$ cat src/rtl/output_channel_tx_pkg.sv
// Shared types and defaults for the router output-channel transmitter.
package output_channel_tx_pkg;

    localparam int DATAW_DEF  = 32;
    localparam int PKTLEN_DEF = 3;
    localparam int CNTW_DEF   = 16;

    typedef enum logic [1:0] {
        TX_IDLE = 2'd0,
        TX_SEND = 2'd1,
        TX_GAP  = 2'd2
    } tx_state_e;

    // Width of the flit-within-packet index; never narrower than one bit.
    function automatic int flit_cnt_width(input int pktlen);
        return (pktlen < 1) ? 1 : $clog2(pktlen + 1);
    endfunction

endpackage

$ cat src/rtl/output_channel_tx.sv
// Router output-port transmitter: drains the local output queue and writes
// whole packets into the downstream input FIFO once it has room for one.
module output_channel_tx
    import output_channel_tx_pkg::*;
#(
    parameter int DATAW  = DATAW_DEF,
    parameter int PKTLEN = PKTLEN_DEF,
    parameter int CNTW   = CNTW_DEF
) (
    input  logic             clk,
    input  logic             rst_,
    input  logic [DATAW:0]   idata,
    input  logic             iempty,
    output logic             rd_en,
    input  logic             dn_ordy,
    output logic [DATAW:0]   odata,
    output logic             owr_en,
    output logic             busy,
    output logic [CNTW-1:0]  pkt_cnt
);

    localparam int FCW = flit_cnt_width(PKTLEN);
    localparam logic [FCW-1:0] TAIL_IDX = FCW'(PKTLEN);

    tx_state_e       state_reg, state_next;
    logic [FCW-1:0]  flit_cnt_reg;
    logic [DATAW:0]  odata_reg;
    logic            owr_en_reg;
    logic [CNTW-1:0] pkt_cnt_reg;
    logic            pop;
    logic            tail_pop;

    // Popping is blocked during reset so an aborted packet loses no queued flit.
    assign pop      = (state_reg == TX_SEND) && !iempty && !rst_;
    assign tail_pop = pop && (flit_cnt_reg == TAIL_IDX);

    always_ff @(posedge clk) begin
        if (rst_) begin
            state_reg <= TX_IDLE;
        end else begin
            state_reg <= state_next;
        end
    end

    // dn_ordy is only consulted at admission; space is reserved for the whole packet.
    always_comb begin
        state_next = state_reg;
        case (state_reg)
            TX_IDLE: if (dn_ordy && !iempty) state_next = TX_SEND;
            TX_SEND: if (tail_pop)           state_next = TX_GAP;
            TX_GAP:                          state_next = TX_IDLE;
            default:                         state_next = TX_IDLE;
        endcase
    end

    always_ff @(posedge clk) begin
        if (rst_) begin
            odata_reg    <= '0;
            owr_en_reg   <= 1'b0;
            flit_cnt_reg <= '0;
            pkt_cnt_reg  <= '0;
        end else begin
            owr_en_reg <= pop;
            if (pop) begin
                odata_reg    <= idata;
                flit_cnt_reg <= tail_pop ? '0 : flit_cnt_reg + FCW'(1);
            end
            if (tail_pop && (pkt_cnt_reg != '1)) begin
                pkt_cnt_reg <= pkt_cnt_reg + CNTW'(1);
            end
        end
    end

    assign rd_en   = pop;
    assign odata   = odata_reg;
    assign owr_en  = owr_en_reg;
    assign busy    = (state_reg != TX_IDLE);
    assign pkt_cnt = pkt_cnt_reg;

endmodule

$ cat config.mk
export PLATFORM = asap7
export DESIGN_NAME = output_channel_tx
export DESIGN_NICKNAME = d
export VERILOG_FILES = /design/src/rtl/output_channel_tx_pkg.sv /design/src/rtl/output_channel_tx.sv
export SDC_FILE = /design/constraint.sdc
export NUM_CORES = 1
export LEC_CHECK = 0
export ABC_AREA = 1
export CAP_MARGIN = 25
export CORE_MARGIN = 1
export CORE_UTILIZATION = 52
export CORNER = TC
export DETAILED_ROUTE_END_ITERATION = 7
export DONT_BUFFER_PORTS = 1
export PLACE_DENSITY_LB_ADDON = 0.1
export SKIP_CTS_REPAIR_TIMING = 1
export SLEW_MARGIN = 20
export SYNTH_ARGS = -nofsm -noshare
export SYNTH_HDL_FRONTEND = slang
export SYNTH_SLANG_ARGS = --single-unit
$ cat constraint.sdc
# times in ps, capacitances in fF
create_clock -name clk -period 320 [get_ports clk]
set_input_delay 48 -clock clk [delete_from_list [all_inputs] [get_ports clk]]
set_output_delay 48 -clock clk [all_outputs]
set_load 10 [all_outputs]
**Word-level counts from Yosys, hierarchy flattened**

Cells that the tools add are included.
W data, S select, Z words.

- Flip-flop bits (word level): 54
- Output and inout bits: 52

- $add $sub $neg: 2
- Equality and inequality tests: 5
- Muxes and demuxes: 4
- Reduce and logical (&&, ||, !) cells: 10

Operator list:

| cell | number |
|---|---|
| $add A16 B1 Y16 const B | 1 |
| $ne A16 B16 Y1 const B | 1 |
| $mux W2 | 3 |
| $logic_and A1 B1 Y1 | 5 |
| $ne A2 B2 Y1 const B | 2 |
| $pmux W2 S2 | 1 |
| $add A2 B1 Y2 const B | 1 |
| $eq A2 B1 Y1 const B | 1 |
| $eq A2 B2 Y1 const B | 1 |
| $logic_not A1 Y1 | 2 |
| $logic_not A2 Y1 | 1 |
| $reduce_and A2 Y1 | 1 |
| $reduce_bool A2 Y1 | 1 |

**Longest topological paths before layout**

Gate-level depths: netlist of run 1.

- Depth in word-level cells: 6
- Gate-level depth with buffers: 9

**Worst setup path before layout of run 1**

OpenSTA, ideal clock, no wires.

- Kind: flip-flop to flip-flop
- Start point: reg pkt_cnt_reg[1] (netlist: pkt_cnt[1])
- End point: reg pkt_cnt_reg[0] (netlist: pkt_cnt[0])
- Library setup time: 20.7 ps
- Arrival time: 252.4 ps
- Setup slack: 46.9 ps
- Cell stages (with the launch flop): 8
- Cells stage by stage: DFFHQNx1 -> NOR2x2 -> NAND2x1 -> NOR2x2 -> AOI21x1 -> BUFx6f -> OAI21x1 -> AOI21x1

- Cells in the longest elaborated chain, start to end: 2

RTL lines:

| item | line | text |
|---|---|---|
| start, declared | output_channel_tx.sv:29 | `logic [CNTW-1:0] pkt_cnt_reg;` |
| start signal, assigned | output_channel_tx.sv:69 | `pkt_cnt_reg <= pkt_cnt_reg + CNTW'(1);` |
| $ne A16 B16 Y1 | output_channel_tx.sv:68 | `if (tail_pop && (pkt_cnt_reg != '1)) begin` |
| $logic_and A1 B1 Y1 | output_channel_tx.sv:68 |  |

Every way passes these cells.
A chain may end at the register's enable or synchronous reset.

**Final worst setup path of run 1**

- Start point: reg state_reg[0]
- End point: out rd_en

- Cells in the longest elaborated chain, start to end: 3

RTL lines:

| item | line | text |
|---|---|---|
| start, declared | output_channel_tx.sv:25 | `tx_state_e state_reg, state_next;` |
| start signal, assigned | output_channel_tx.sv:41 | `state_reg <= state_next;` |
| $eq A2 B1 Y1 | output_channel_tx.sv:34 | `assign pop = (state_reg == TX_SEND) && !iempty && !rst_;` |
| $logic_and A1 B1 Y1 (2 in a row) | output_channel_tx.sv:34 |  |
| end, declared | output_channel_tx.sv:14 | `output logic rd_en,` |

Every way passes these cells.

==> flow_summary.json, run 1 <==
{
  "num_vias": 2752,
  "route.m3.wl_um": 334,
  "highest-signal-layer": "M5",
  "multi_input_comb_area_um2": 18.04,
  "cpLargestDelayFamily": "buffers and inverters",
  "worstMarginPinSlew_ps": 129.5,
  "drcViolationCount": 0,
  "criticalPathCategory": "register to primary output",
  "netlist.area_leader.share_pct": 41.80,
  "report.final.slew_viol_count": 0,
  "grt_first_pass_wirelength_um": 1084,
  "cts_tree": "done",
  "clock_skew_ps": 7.756,
  "die_h_um": 10.51,
  "reg2regPathDepth": 7,
  "synthArstFlopShare_pct": 0,
  "synthesis.nets": 353,
  "die_w_um": 10.51,
  "htree_levels": 2,
  "place_congestion": 0.4876,
  "largest_reg_flops": 33,
  "hold_path.class": "input port to register",
  "post_layout_nonfiller_instances": 446,
  "cp_max_fo": 34,
  "cts.sinks": 54,
  "route.final.wire_length_um": 747,
  "hold_path_end": "odata[5]$_SDFFE_PP0P_",
  "post_synth_design_cell_area_um2": 37.68,
  "final_layout_fill_cell_count": 389,
  "global_route.overflow_total": 0,
  "setup_tns_ps": 0,
  "post_drt_wl_per_cell_um": 1.675,
  "critPathRequiredTime_ps": 272,
  "critical-path-max-stage-delay_ps": 68,
  "synth_seq_cells": 54,
  "hold_viol": 0,
  "timing.reg2reg.setup_slack_ps": 35,
  "design.final.nets": 420,
  "max_freq_mhz": 3320,
  "number_of_global_route_vias_before_repair": 2292,
  "critical_path.cell_chain": "INVx1 -> NAND2x1 -> NOR2x2 -> BUFx3",
  "irDropWorstVdd_mv": 2.572,
  "placed_cells_incl_taps": 370,
  "setup_violations": 0,
  "timing.max_slew.rel_slack_pct": 59.54,
  "rsz0062_at_grt": "false",
  "postPlaceCellArea_um2": 38.86,
  "worst_case_clock_buffer_depth": 2,
  "ctsRootBufferMaster": "BUFx2_ASAP7_75t_R",
  "share_of_layout_cells_above_drive_strength_1_pct": 26.56,
  "worstSetupStartpointType": "register",
  "min_period_ps": 301.2,
  "netlist_instances": 316,
  "seq_area_frac_synth_pct": 41.80,
  "outcome": "complete, no violations",
  "wl_m2_um": 284,
  "synth_area_per_inst_um2": 0.1192,
  "regToRegEndpoint": "odata[10]$_SDFFE_PP0P_",
  "yosys-top-cells-area": "DFFHQNx1_ASAP7_75t_R 42%, AO21x1_ASAP7_75t_R 11%, AND3x1_ASAP7_75t_R 8.4%, NOR2x1_ASAP7_75t_R 7.7%, INVx1_ASAP7_75t_R 6.7%",
  "final_antenna_net_count": 0,
  "first_iter_violations": 59,
  "dr.pass1.iters": 3,
  "arrival_ps": 253,
  "wl_m4_um": 89,
  "critical_path.endpoint_type": "primary output",
  "whs_path_cells": 2,
  "p_leak_nw": 40.55,
  "period_utilization_post_route_pct": 94.12,
  "synth.distinct_cells": 19,
  "crit_path_top_delay_cell": "DFFHQNx1_ASAP7_75t_R",
  "maximum_number_of_pins_on_one_net_before_global_route_repair": 38,
  "drv_cap": 0,
  "worstReg2RegStart": "state_reg[0]$_SDFFE_PP0P_",
  "worstSkewPairLatency_ps": 61,
  "groute.usage.overall_pct": 7.576,
  "cts-buffers-inserted": 5,
  "power_per_cell_area_nw_per_um2": 8045,
  "synthToLayoutAreaGrowth_pct": 18.30,
  "synth_warn": 1,
  "clk_pin_slew_ps": 50,
  "hp-start": "idata[5]",
  "drt-vias-per-instance": 6.170,
  "initial_util_pct": 53.09,
  "die_footprint_um2": 110.5,
  "final_area_um2": 44.57,
  "std_cell_rows": 31,
  "yosys.area.top_type": "DFFHQNx1_ASAP7_75t_R",
  "ys.flop_type": "DFFHQNx1_ASAP7_75t_R",
  "portBuffers": 0,
  "antennaDiodeCount": 0,
  "core_area_um2": 70.96,
  "sum_of_buffers_and_inverters_on_the_critical_path": 2,
  "area.sequential_um2": 15.75,
  "detailedPlacementHpwl_um": 504.5,
  "io-pin-count": 89
}
synthesized netlist by cell type (4+ instances only):
library cell          instances
XOR2x2_ASAP7_75t_R            6
NOR2x1_ASAP7_75t_R           33
AND3x1_ASAP7_75t_R           36
AO21x1_ASAP7_75t_R           46
NOR2x2_ASAP7_75t_R            4
BUFx2_ASAP7_75t_R            13
OAI21x1_ASAP7_75t_R           7
NAND2x1_ASAP7_75t_R          24
AOI21x1_ASAP7_75t_R          21
INVx1_ASAP7_75t_R            58
AND2x2_ASAP7_75t_R            5
DFFHQNx1_ASAP7_75t_R         54
cell families after synthesis:
logic type	share of synthesized area, %
and+or+nand+nor	25.35
DFF	41.80
AOI/OAI and AO/OA	19.97
xor gates and xnor gates	2.554
buffers and inverters	10.33
layer usage:
layer / vias up / global-route usage, %
M4: 50 / 3.564
M6: 0 / 0
M3: 160 / 13.21
M2: 1419 / 17.50
M7: - / 0
M5: 0 / 3.174
M1: 1123 / -
cell type report:
class | instances | share of cell area [%]
Inverter | 60 | 5.954
Multi-Input combinational cell | 187 | 40.46
Sequential cell | 54 | 35.33
Timing Repair Buffer | 75 | 12.50
Clock inverter | 2 | 0.4253
Tap cell | 62 | 4.056
Clock buffer | 6 | 1.276
cell usage in the layout (no fill, tap or decap):
master	Yosys	routed
AND2x2_ASAP7_75t_R	5	5
AND3x1_ASAP7_75t_R	36	36
AO21x1_ASAP7_75t_R	46	46
AO32x1_ASAP7_75t_R	1	1
AOI21x1_ASAP7_75t_R	21	21
BUFx10_ASAP7_75t_R	0	1
BUFx2_ASAP7_75t_R	13	73
BUFx3_ASAP7_75t_R	0	7
DFFHQNx1_ASAP7_75t_R	54	54
INVx1_ASAP7_75t_R	58	58
INVx2_ASAP7_75t_R	2	2
INVx3_ASAP7_75t_R	0	1
INVx6_ASAP7_75t_R	0	1
NAND2x1_ASAP7_75t_R	24	24
NAND2x2_ASAP7_75t_R	1	1
NAND3x1_ASAP7_75t_R	1	1
NOR2x1_ASAP7_75t_R	33	33
NOR2x2_ASAP7_75t_R	4	4
OA211x2_ASAP7_75t_R	1	1
OAI21x1_ASAP7_75t_R	7	7
OR3x1_ASAP7_75t_R	1	1
XOR2x2_ASAP7_75t_R	6	6
report_power, final:
part           internal (W)  switching, W  leakage [nW]
clock network     0.0000330     0.0000666         0.878
logic             0.0000166     0.0000348          27.8
registers          0.000206    0.00000174          11.9
total              0.000255      0.000103          40.6
stage by stage:
| stage | total power, W | worst slack (ps) | hold WS [ps] | util (%) |
|---|---|---|---|---|
| 4_1_cts | 0.0003472 | 20.52 | -31.17 | 55.82 |
| 3_5_place_dp | 0.0002545 | 50.75 | 44.14 | 54.76 |
| 3_3_place_gp | 0.0002543 | 55.48 | 44.11 | 54.76 |
| 5_1_grt | 0.0003677 | 6.624 | -0.3631 | 62.81 |
| 2_1_floorplan | 0.0002550 | 46.86 | 56.20 | - |
| 6_report | 0.0003586 | 18.82 | 3.637 | 62.81 |
worst max-delay path by stage:
stage | startpoint | endpoint | depth (start not counted)
after global placement | pkt_cnt[1]$_SDFFE_PP0P_ | pkt_cnt[15]$_SDFFE_PP0P_ | 6
after CTS | state_reg[0]$_SDFFE_PP0P_ | rd_en | 4
after floorplan | pkt_cnt[1]$_SDFFE_PP0P_ | pkt_cnt[0]$_SDFFE_PP0P_ | 7
after global routing | state_reg[0]$_SDFFE_PP0P_ | rd_en | 4
final | state_reg[0]$_SDFFE_PP0P_ | rd_en | 4
after detailed placement | pkt_cnt[1]$_SDFFE_PP0P_ | pkt_cnt[15]$_SDFFE_PP0P_ | 6
Power figures use the tool's default switching activity.
==> run 2, diff against run 1 <==
--- a/config.mk
+++ b/config.mk
@@ -5,7 +5,6 @@
 export SDC_FILE = /design/constraint.sdc
 export NUM_CORES = 1
 export LEC_CHECK = 0
-export ABC_AREA = 1
 export CAP_MARGIN = 25
 export CORE_MARGIN = 1
 export CORE_UTILIZATION = 52
==> flow_summary.json, run 2 <==
{
  "wl_m2_um": 238,
  "comb_power_share_pct": 16.0,
  "critical_path.endpoint_type": "primary output",
  "cp_max_fo": 38,
  "post_synth_design_cell_area_um2": 33.65,
  "initial_util_pct": 53.78,
  "cts_tree": "done",
  "wl_m4_um": 74,
  "final_area_um2": 39.07,
  "worstSkewPairLatency_ps": 59,
  "dp_worst_setup_slack_ps": 32.10,
  "number_of_global_route_vias_before_repair": 2050,
  "largest_reg_flops": 33,
  "synthToLayoutAreaGrowth_pct": 16.12,
  "place_congestion": 0.5212,
  "total_power_w": 0.0004025,
  "timing.reg2reg.setup_slack_ps": 29,
  "cts.sinks": 54,
  "top_library_cells_by_usage_in_the_layout_fill_and_taps_aside": "54 x INVx1_ASAP7_75t_R, 54 x DFFHQNx1_ASAP7_75t_R, 41 x BUFx2_ASAP7_75t_R",
  "synth.cells.most_frequent": "54 x DFFHQNx1_ASAP7_75t_R, 54 x INVx1_ASAP7_75t_R, 40 x OA211x2_ASAP7_75t_R",
  "dr.pass1.iters": 4,
  "io-pin-count": 89,
  "clk_pin_slew_ps": 46,
  "min_period_ps": 298.3,
  "core_area_um2": 62.58,
  "ctsRootBufferMaster": "BUFx2_ASAP7_75t_R",
  "arrival_ps": 250,
  "setup_violations": 0,
  "grt_first_pass_wirelength_um": 970,
  "seq_area_frac_synth_pct": 46.79,
  "yosys.area.top_type": "DFFHQNx1_ASAP7_75t_R",
  "report.final.slew_viol_count": 0,
  "sum_of_buffers_and_inverters_on_the_critical_path": 2,
  "clock_skew_ps": 7.126,
  "htree_levels": 2,
  "drcViolationCount": 0,
  "ys.flop_type": "DFFHQNx1_ASAP7_75t_R",
  "synth_area_per_inst_um2": 0.1289,
  "power_per_cell_area_nw_per_um2": 10300,
  "irDropWorstVdd_mv": 2.883,
  "drv_cap": 0,
  "yosys-top-cells-area": "DFFHQNx1_ASAP7_75t_R 47%, OA211x2_ASAP7_75t_R 14%, AO21x1_ASAP7_75t_R 8.8%, INVx1_ASAP7_75t_R 7.0%, OAI21x1_ASAP7_75t_R 3.5%",
  "criticalPathCategory": "register to primary output",
  "placed_cells_incl_taps": 315,
  "critical-path-max-stage-delay_ps": 62,
  "netSwitchingPower_w": 0.0001062,
  "worst_case_clock_buffer_depth": 2,
  "rsz0062_at_grt": "false",
  "critPathRequiredTime_ps": 272,
  "post_drt_wl_per_cell_um": 1.805,
  "period_utilization_post_route_pct": 93.22,
  "synth_warn": 1,
  "synth.distinct_cells": 22,
  "share_of_layout_cells_above_drive_strength_1_pct": 39.53,
  "antennaDiodeCount": 0,
  "worstSetupStartpointType": "register",
  "hold_viol": 0,
  "cts-buffers-inserted": 5,
  "netlist_instances": 261,
  "regToRegEndpoint": "pkt_cnt[6]$_SDFFE_PP0P_",
  "synthesis.nets": 298,
  "design.final.nets": 337,
  "groute.usage.overall_pct": 7.494,
  "power_switching_share_pct": 26.38,
  "portBuffers": 0,
  "hp-start": "iempty",
  "route.m3.wl_um": 294,
  "hold_path_end": "state_reg[1]$_SDFFE_PP0P_",
  "post_layout_nonfiller_instances": 359,
  "first_iter_violations": 54,
  "critical_path.cell_chain": "BUFx3 -> AND3x1 -> BUFx6f",
  "die_h_um": 10.04,
  "setup_tns_ps": 0,
  "synthArstFlopShare_pct": 0,
  "std_cell_rows": 29,
  "final_antenna_net_count": 0,
  "postPlaceCellArea_um2": 35.33,
  "global_route.overflow_total": 0,
  "crit_path_top_delay_cell": "DFFHQNx1_ASAP7_75t_R",
  "maximum_number_of_pins_on_one_net_before_global_route_repair": 39,
  "worstReg2RegStart": "pkt_cnt[0]$_SDFFE_PP0P_",
  "die_w_um": 10.04,
  "route.final.wire_length_um": 648,
  "drt-vias-per-instance": 6.591,
  "max_freq_mhz": 3352,
  "worstMarginPinSlew_ps": 121.6,
  "reg2regPathDepth": 6,
  "clock_power_share_pct": 31.8,
  "netlist.area_leader.share_pct": 46.79,
  "sequentialPowerShare_pct": 52.2,
  "p_int_w": 0.0002963,
  "timing.max_slew.rel_slack_pct": 62.01,
  "cpLargestDelayFamily": "buffers and inverters",
  "timing.final.ws_setup_ps": 21.71,
  "synth_seq_cells": 54,
  "die_footprint_um2": 100.9,
  "hold_path.class": "input port to register",
  "detailedPlacementHpwl_um": 451.3,
  "p_leak_nw": 37.50,
  "outcome": "complete, no violations",
  "whs_path_cells": 2,
  "num_vias": 2366
}
## run 2: layout make-up
class / instances / area [um2]
clock buffer: 8 / 1.123
tap: 58 / 1.691
fill: 354 / 23.50
inverter: 55 / 2.479
multi-input combinational: 136 / 14.19
timing repair buffer: 48 / 3.849
sequential: 54 / 15.75
## run 2: worst reg2reg max path: stages, from the launching register on
cell                  delay [ps]
DFFHQNx1_ASAP7_75t_R          75
OR4x1_ASAP7_75t_R             45
OR3x2_ASAP7_75t_R             46
OAI21x1_ASAP7_75t_R           44
BUFx3_ASAP7_75t_R             37
OAI21x1_ASAP7_75t_R           10
OA211x2_ASAP7_75t_R           36
## run 2: power groups by stage
stage / Clock, W / Combinational, W / Sequential, W
global placement: 0 / 0.0000567 / 0.000219
detailed placement: 0 / 0.0000569 / 0.000219
finish: 0.000128 / 0.0000645 / 0.000210
global route: 0.000134 / 0.0000668 / 0.000210
floorplan: 0 / 0.0000529 / 0.000220
CTS: 0.000130 / 0.0000571 / 0.000210
## run 2: through the flow
step / hold WS, ps / util [%]
2_1_floorplan: 42.71 / -
3_3_place_gp: 43.95 / 56.45
3_5_place_dp: 43.87 / 56.45
4_1_cts: -30.91 / 58.25
5_1_grt: 1.977 / 62.44
6_report: 4.879 / 62.44
## run 2: layer usage
layer	track usage [%]	part of all wire, %
M6	0	0
M7	0	0
M3	12.82	45
M4	4.000	11
M2	16.71	37
M5	3.617	6.5
## run 2: cell families (layout without fill, tap and decap cells)
family / after synthesis / in the layout / synth area share, %
simple gates: 44 / 44 / 12.26
xor+xnor: 6 / 6 / 2.860
buf+inv: 71 / 111 / 11.05
compound gates: 86 / 86 / 27.04
flops: 54 / 54 / 46.79
## run 2: how the worst max path moves through the flow
stage	from	endpoint	slack, ps	cells past startpoint
detailed placement	pkt_cnt[6]$_SDFFE_PP0P_	pkt_cnt[6]$_SDFFE_PP0P_	32	6
global placement	pkt_cnt[6]$_SDFFE_PP0P_	pkt_cnt[6]$_SDFFE_PP0P_	34	6
global route	state_reg[1]$_SDFFE_PP0P_	rd_en	16	3
CTS	state_reg[0]$_SDFFE_PP0P_	rd_en	27	4
finish	state_reg[1]$_SDFFE_PP0P_	rd_en	22	3
floorplan	pkt_cnt[1]$_SDFFE_PP0P_	pkt_cnt[4]$_SDFFE_PP0P_	47	6
==> run 3, diff against run 2 <==
==> constraint.sdc (replaced) <==
# times in ps, capacitances in fF
create_clock -name clk -period 330 [get_ports clk]
set_input_delay 49.5 -clock clk [delete_from_list [all_inputs] [get_ports clk]]
set_output_delay 49.5 -clock clk [all_outputs]
set_load 10 [all_outputs]
==> flow_summary.json, run 3 (same netlist as run 2, synthesis figures left out) <==
{
  "outcome": "complete, no violations",
  "cts-buffers-inserted": 5,
  "setup_tns_ps": 0,
  "drv_cap": 0,
  "critPathRequiredTime_ps": 391,
  "wl_m4_um": 75,
  "highest-signal-layer": "M5",
  "maximum_number_of_pins_on_one_net_before_global_route_repair": 39,
  "drt-vias-per-instance": 6.634,
  "initial_util_pct": 53.78,
  "cts_tree": "done",
  "htree_levels": 2,
  "cts.sinks": 54,
  "groute.usage.overall_pct": 7.442,
  "postPlaceCellArea_um2": 35.24,
  "criticalPathCategory": "register to register",
  "ctsRootBufferMaster": "BUFx2_ASAP7_75t_R",
  "die_w_um": 10.04,
  "report.final.slew_viol_count": 0,
  "setup_violations": 0,
  "multi_input_comb_area_um2": 14.19,
  "num_vias": 2375,
  "clk_pin_slew_ps": 49,
  "design.final.nets": 336,
  "netSwitchingPower_w": 0.0001036,
  "dp_worst_setup_slack_ps": 35.79,
  "drcViolationCount": 0,
  "power_per_cell_area_nw_per_um2": 10030,
  "sequentialPowerShare_pct": 52.0,
  "hold_path.class": "input port to register",
  "clock_skew_ps": 6.199,
  "route.m3.wl_um": 269,
  "critical_path.endpoint_type": "register",
  "timing.final.ws_setup_ps": 30.69,
  "final_antenna_net_count": 0,
  "area.sequential_um2": 15.75,
  "p_int_w": 0.0002875,
  "portBuffers": 0,
  "p_leak_nw": 37.25,
  "grt_first_pass_wirelength_um": 963,
  "global_route.overflow_total": 0,
  "hold_viol": 0,
  "rsz0062_at_grt": "false",
  "min_period_ps": 299.3,
  "worstSetupStartpointType": "register",
  "share_of_layout_cells_above_drive_strength_1_pct": 39.33,
  "antennaDiodeCount": 0,
  "largest_reg_flops": 33,
  "final_area_um2": 38.99,
  "clock_power_share_pct": 32.0,
  "place_congestion": 0.5207,
  "worst_case_clock_buffer_depth": 2,
  "io-pin-count": 89,
  "arrival_ps": 360,
  "die_footprint_um2": 100.9,
  "post_drt_wl_per_cell_um": 1.774,
  "timing.max_slew.rel_slack_pct": 63.25,
  "number_of_global_route_vias_before_repair": 2056,
  "final.hold.worst_slack_ps": 4.937,
  "std_cell_rows": 29,
  "final_layout_fill_cell_count": 340,
  "detailedPlacementHpwl_um": 442.6,
  "worstSkewPairLatency_ps": 58,
  "route.final.wire_length_um": 635,
  "die_h_um": 10.04,
  "max_freq_mhz": 3341,
  "synthToLayoutAreaGrowth_pct": 15.86,
  "wl_m2_um": 240,
  "worstMarginPinSlew_ps": 117.6,
  "cp_max_fo": 7,
  "core_area_um2": 62.58,
  "power_switching_share_pct": 26.48,
  "period_utilization_post_route_pct": 90.70,
  "first_iter_violations": 44,
  "irDropWorstVdd_mv": 3.868,
  "dr.pass1.iters": 3,
  "comb_power_share_pct": 16.0,
  "top_library_cells_by_usage_in_the_layout_fill_and_taps_aside": "54 x INVx1_ASAP7_75t_R, 54 x DFFHQNx1_ASAP7_75t_R, 41 x BUFx2_ASAP7_75t_R"
}
[run 3: worst max-delay path, cell delays in order, from the launching register on]
cell and delay [ps]:
DFFHQNx1_ASAP7_75t_R 74, OR4x1_ASAP7_75t_R 56, OR3x2_ASAP7_75t_R 51, OAI21x1_ASAP7_75t_R 37
BUFx3_ASAP7_75t_R 36, OAI21x1_ASAP7_75t_R 11, OA211x2_ASAP7_75t_R 36
[run 3: path summary, 6_finish.rpt]
kind	start	to	slack, ps	depth (start not counted)
setup / recovery	pkt_cnt[0]$_SDFFE_PP0P_	pkt_cnt[5]$_SDFFE_PP0P_	31	6
hold / removal	iempty	state_reg[1]$_SDFFE_PP0P_	5	2
setup reg to reg	pkt_cnt[0]$_SDFFE_PP0P_	pkt_cnt[5]$_SDFFE_PP0P_	31	6
hold reg to reg	pkt_cnt[12]$_SDFFE_PP0P_	pkt_cnt[12]$_SDFFE_PP0P_	64	1
[run 3: power groups by stage]
stage | clock, W | sequential, W | combinational [W]
floorplan | 0 | 0.000213 | 0.0000513
global placement | 0 | 0.000213 | 0.0000552
detailed placement | 0 | 0.000213 | 0.0000553
CTS | 0.000127 | 0.000204 | 0.0000555
global route | 0.000131 | 0.000204 | 0.0000648
finish | 0.000125 | 0.000204 | 0.0000626
[run 3: layout make-up]
| type | count | share of cell area (%) |
|---|---|---|
| clock buffer | 8 | 2.880 |
| inverter | 55 | 6.358 |
| multi-input combinational | 136 | 36.39 |
| sequential | 54 | 40.39 |
| tap | 58 | 4.338 |
| timing repair buffer | 47 | 9.648 |
[run 3: through the flow]
step,power [W],instances,utilization (%)
floorplan,0.0002641,261,-
global placement,0.0002678,314,56.31
detailed placement,0.0002680,314,56.31
CTS,0.0003859,322,58.11
global route,0.0004002,358,62.30
finish,0.0003912,358,62.30
[run 3: metal layers]
metal	vias up	track usage, %
M7	-	0
M6	0	0
M5	0	3.702
M4	55	4.000
M3	157	13.07
M2	1218	16.07
M1	945	-
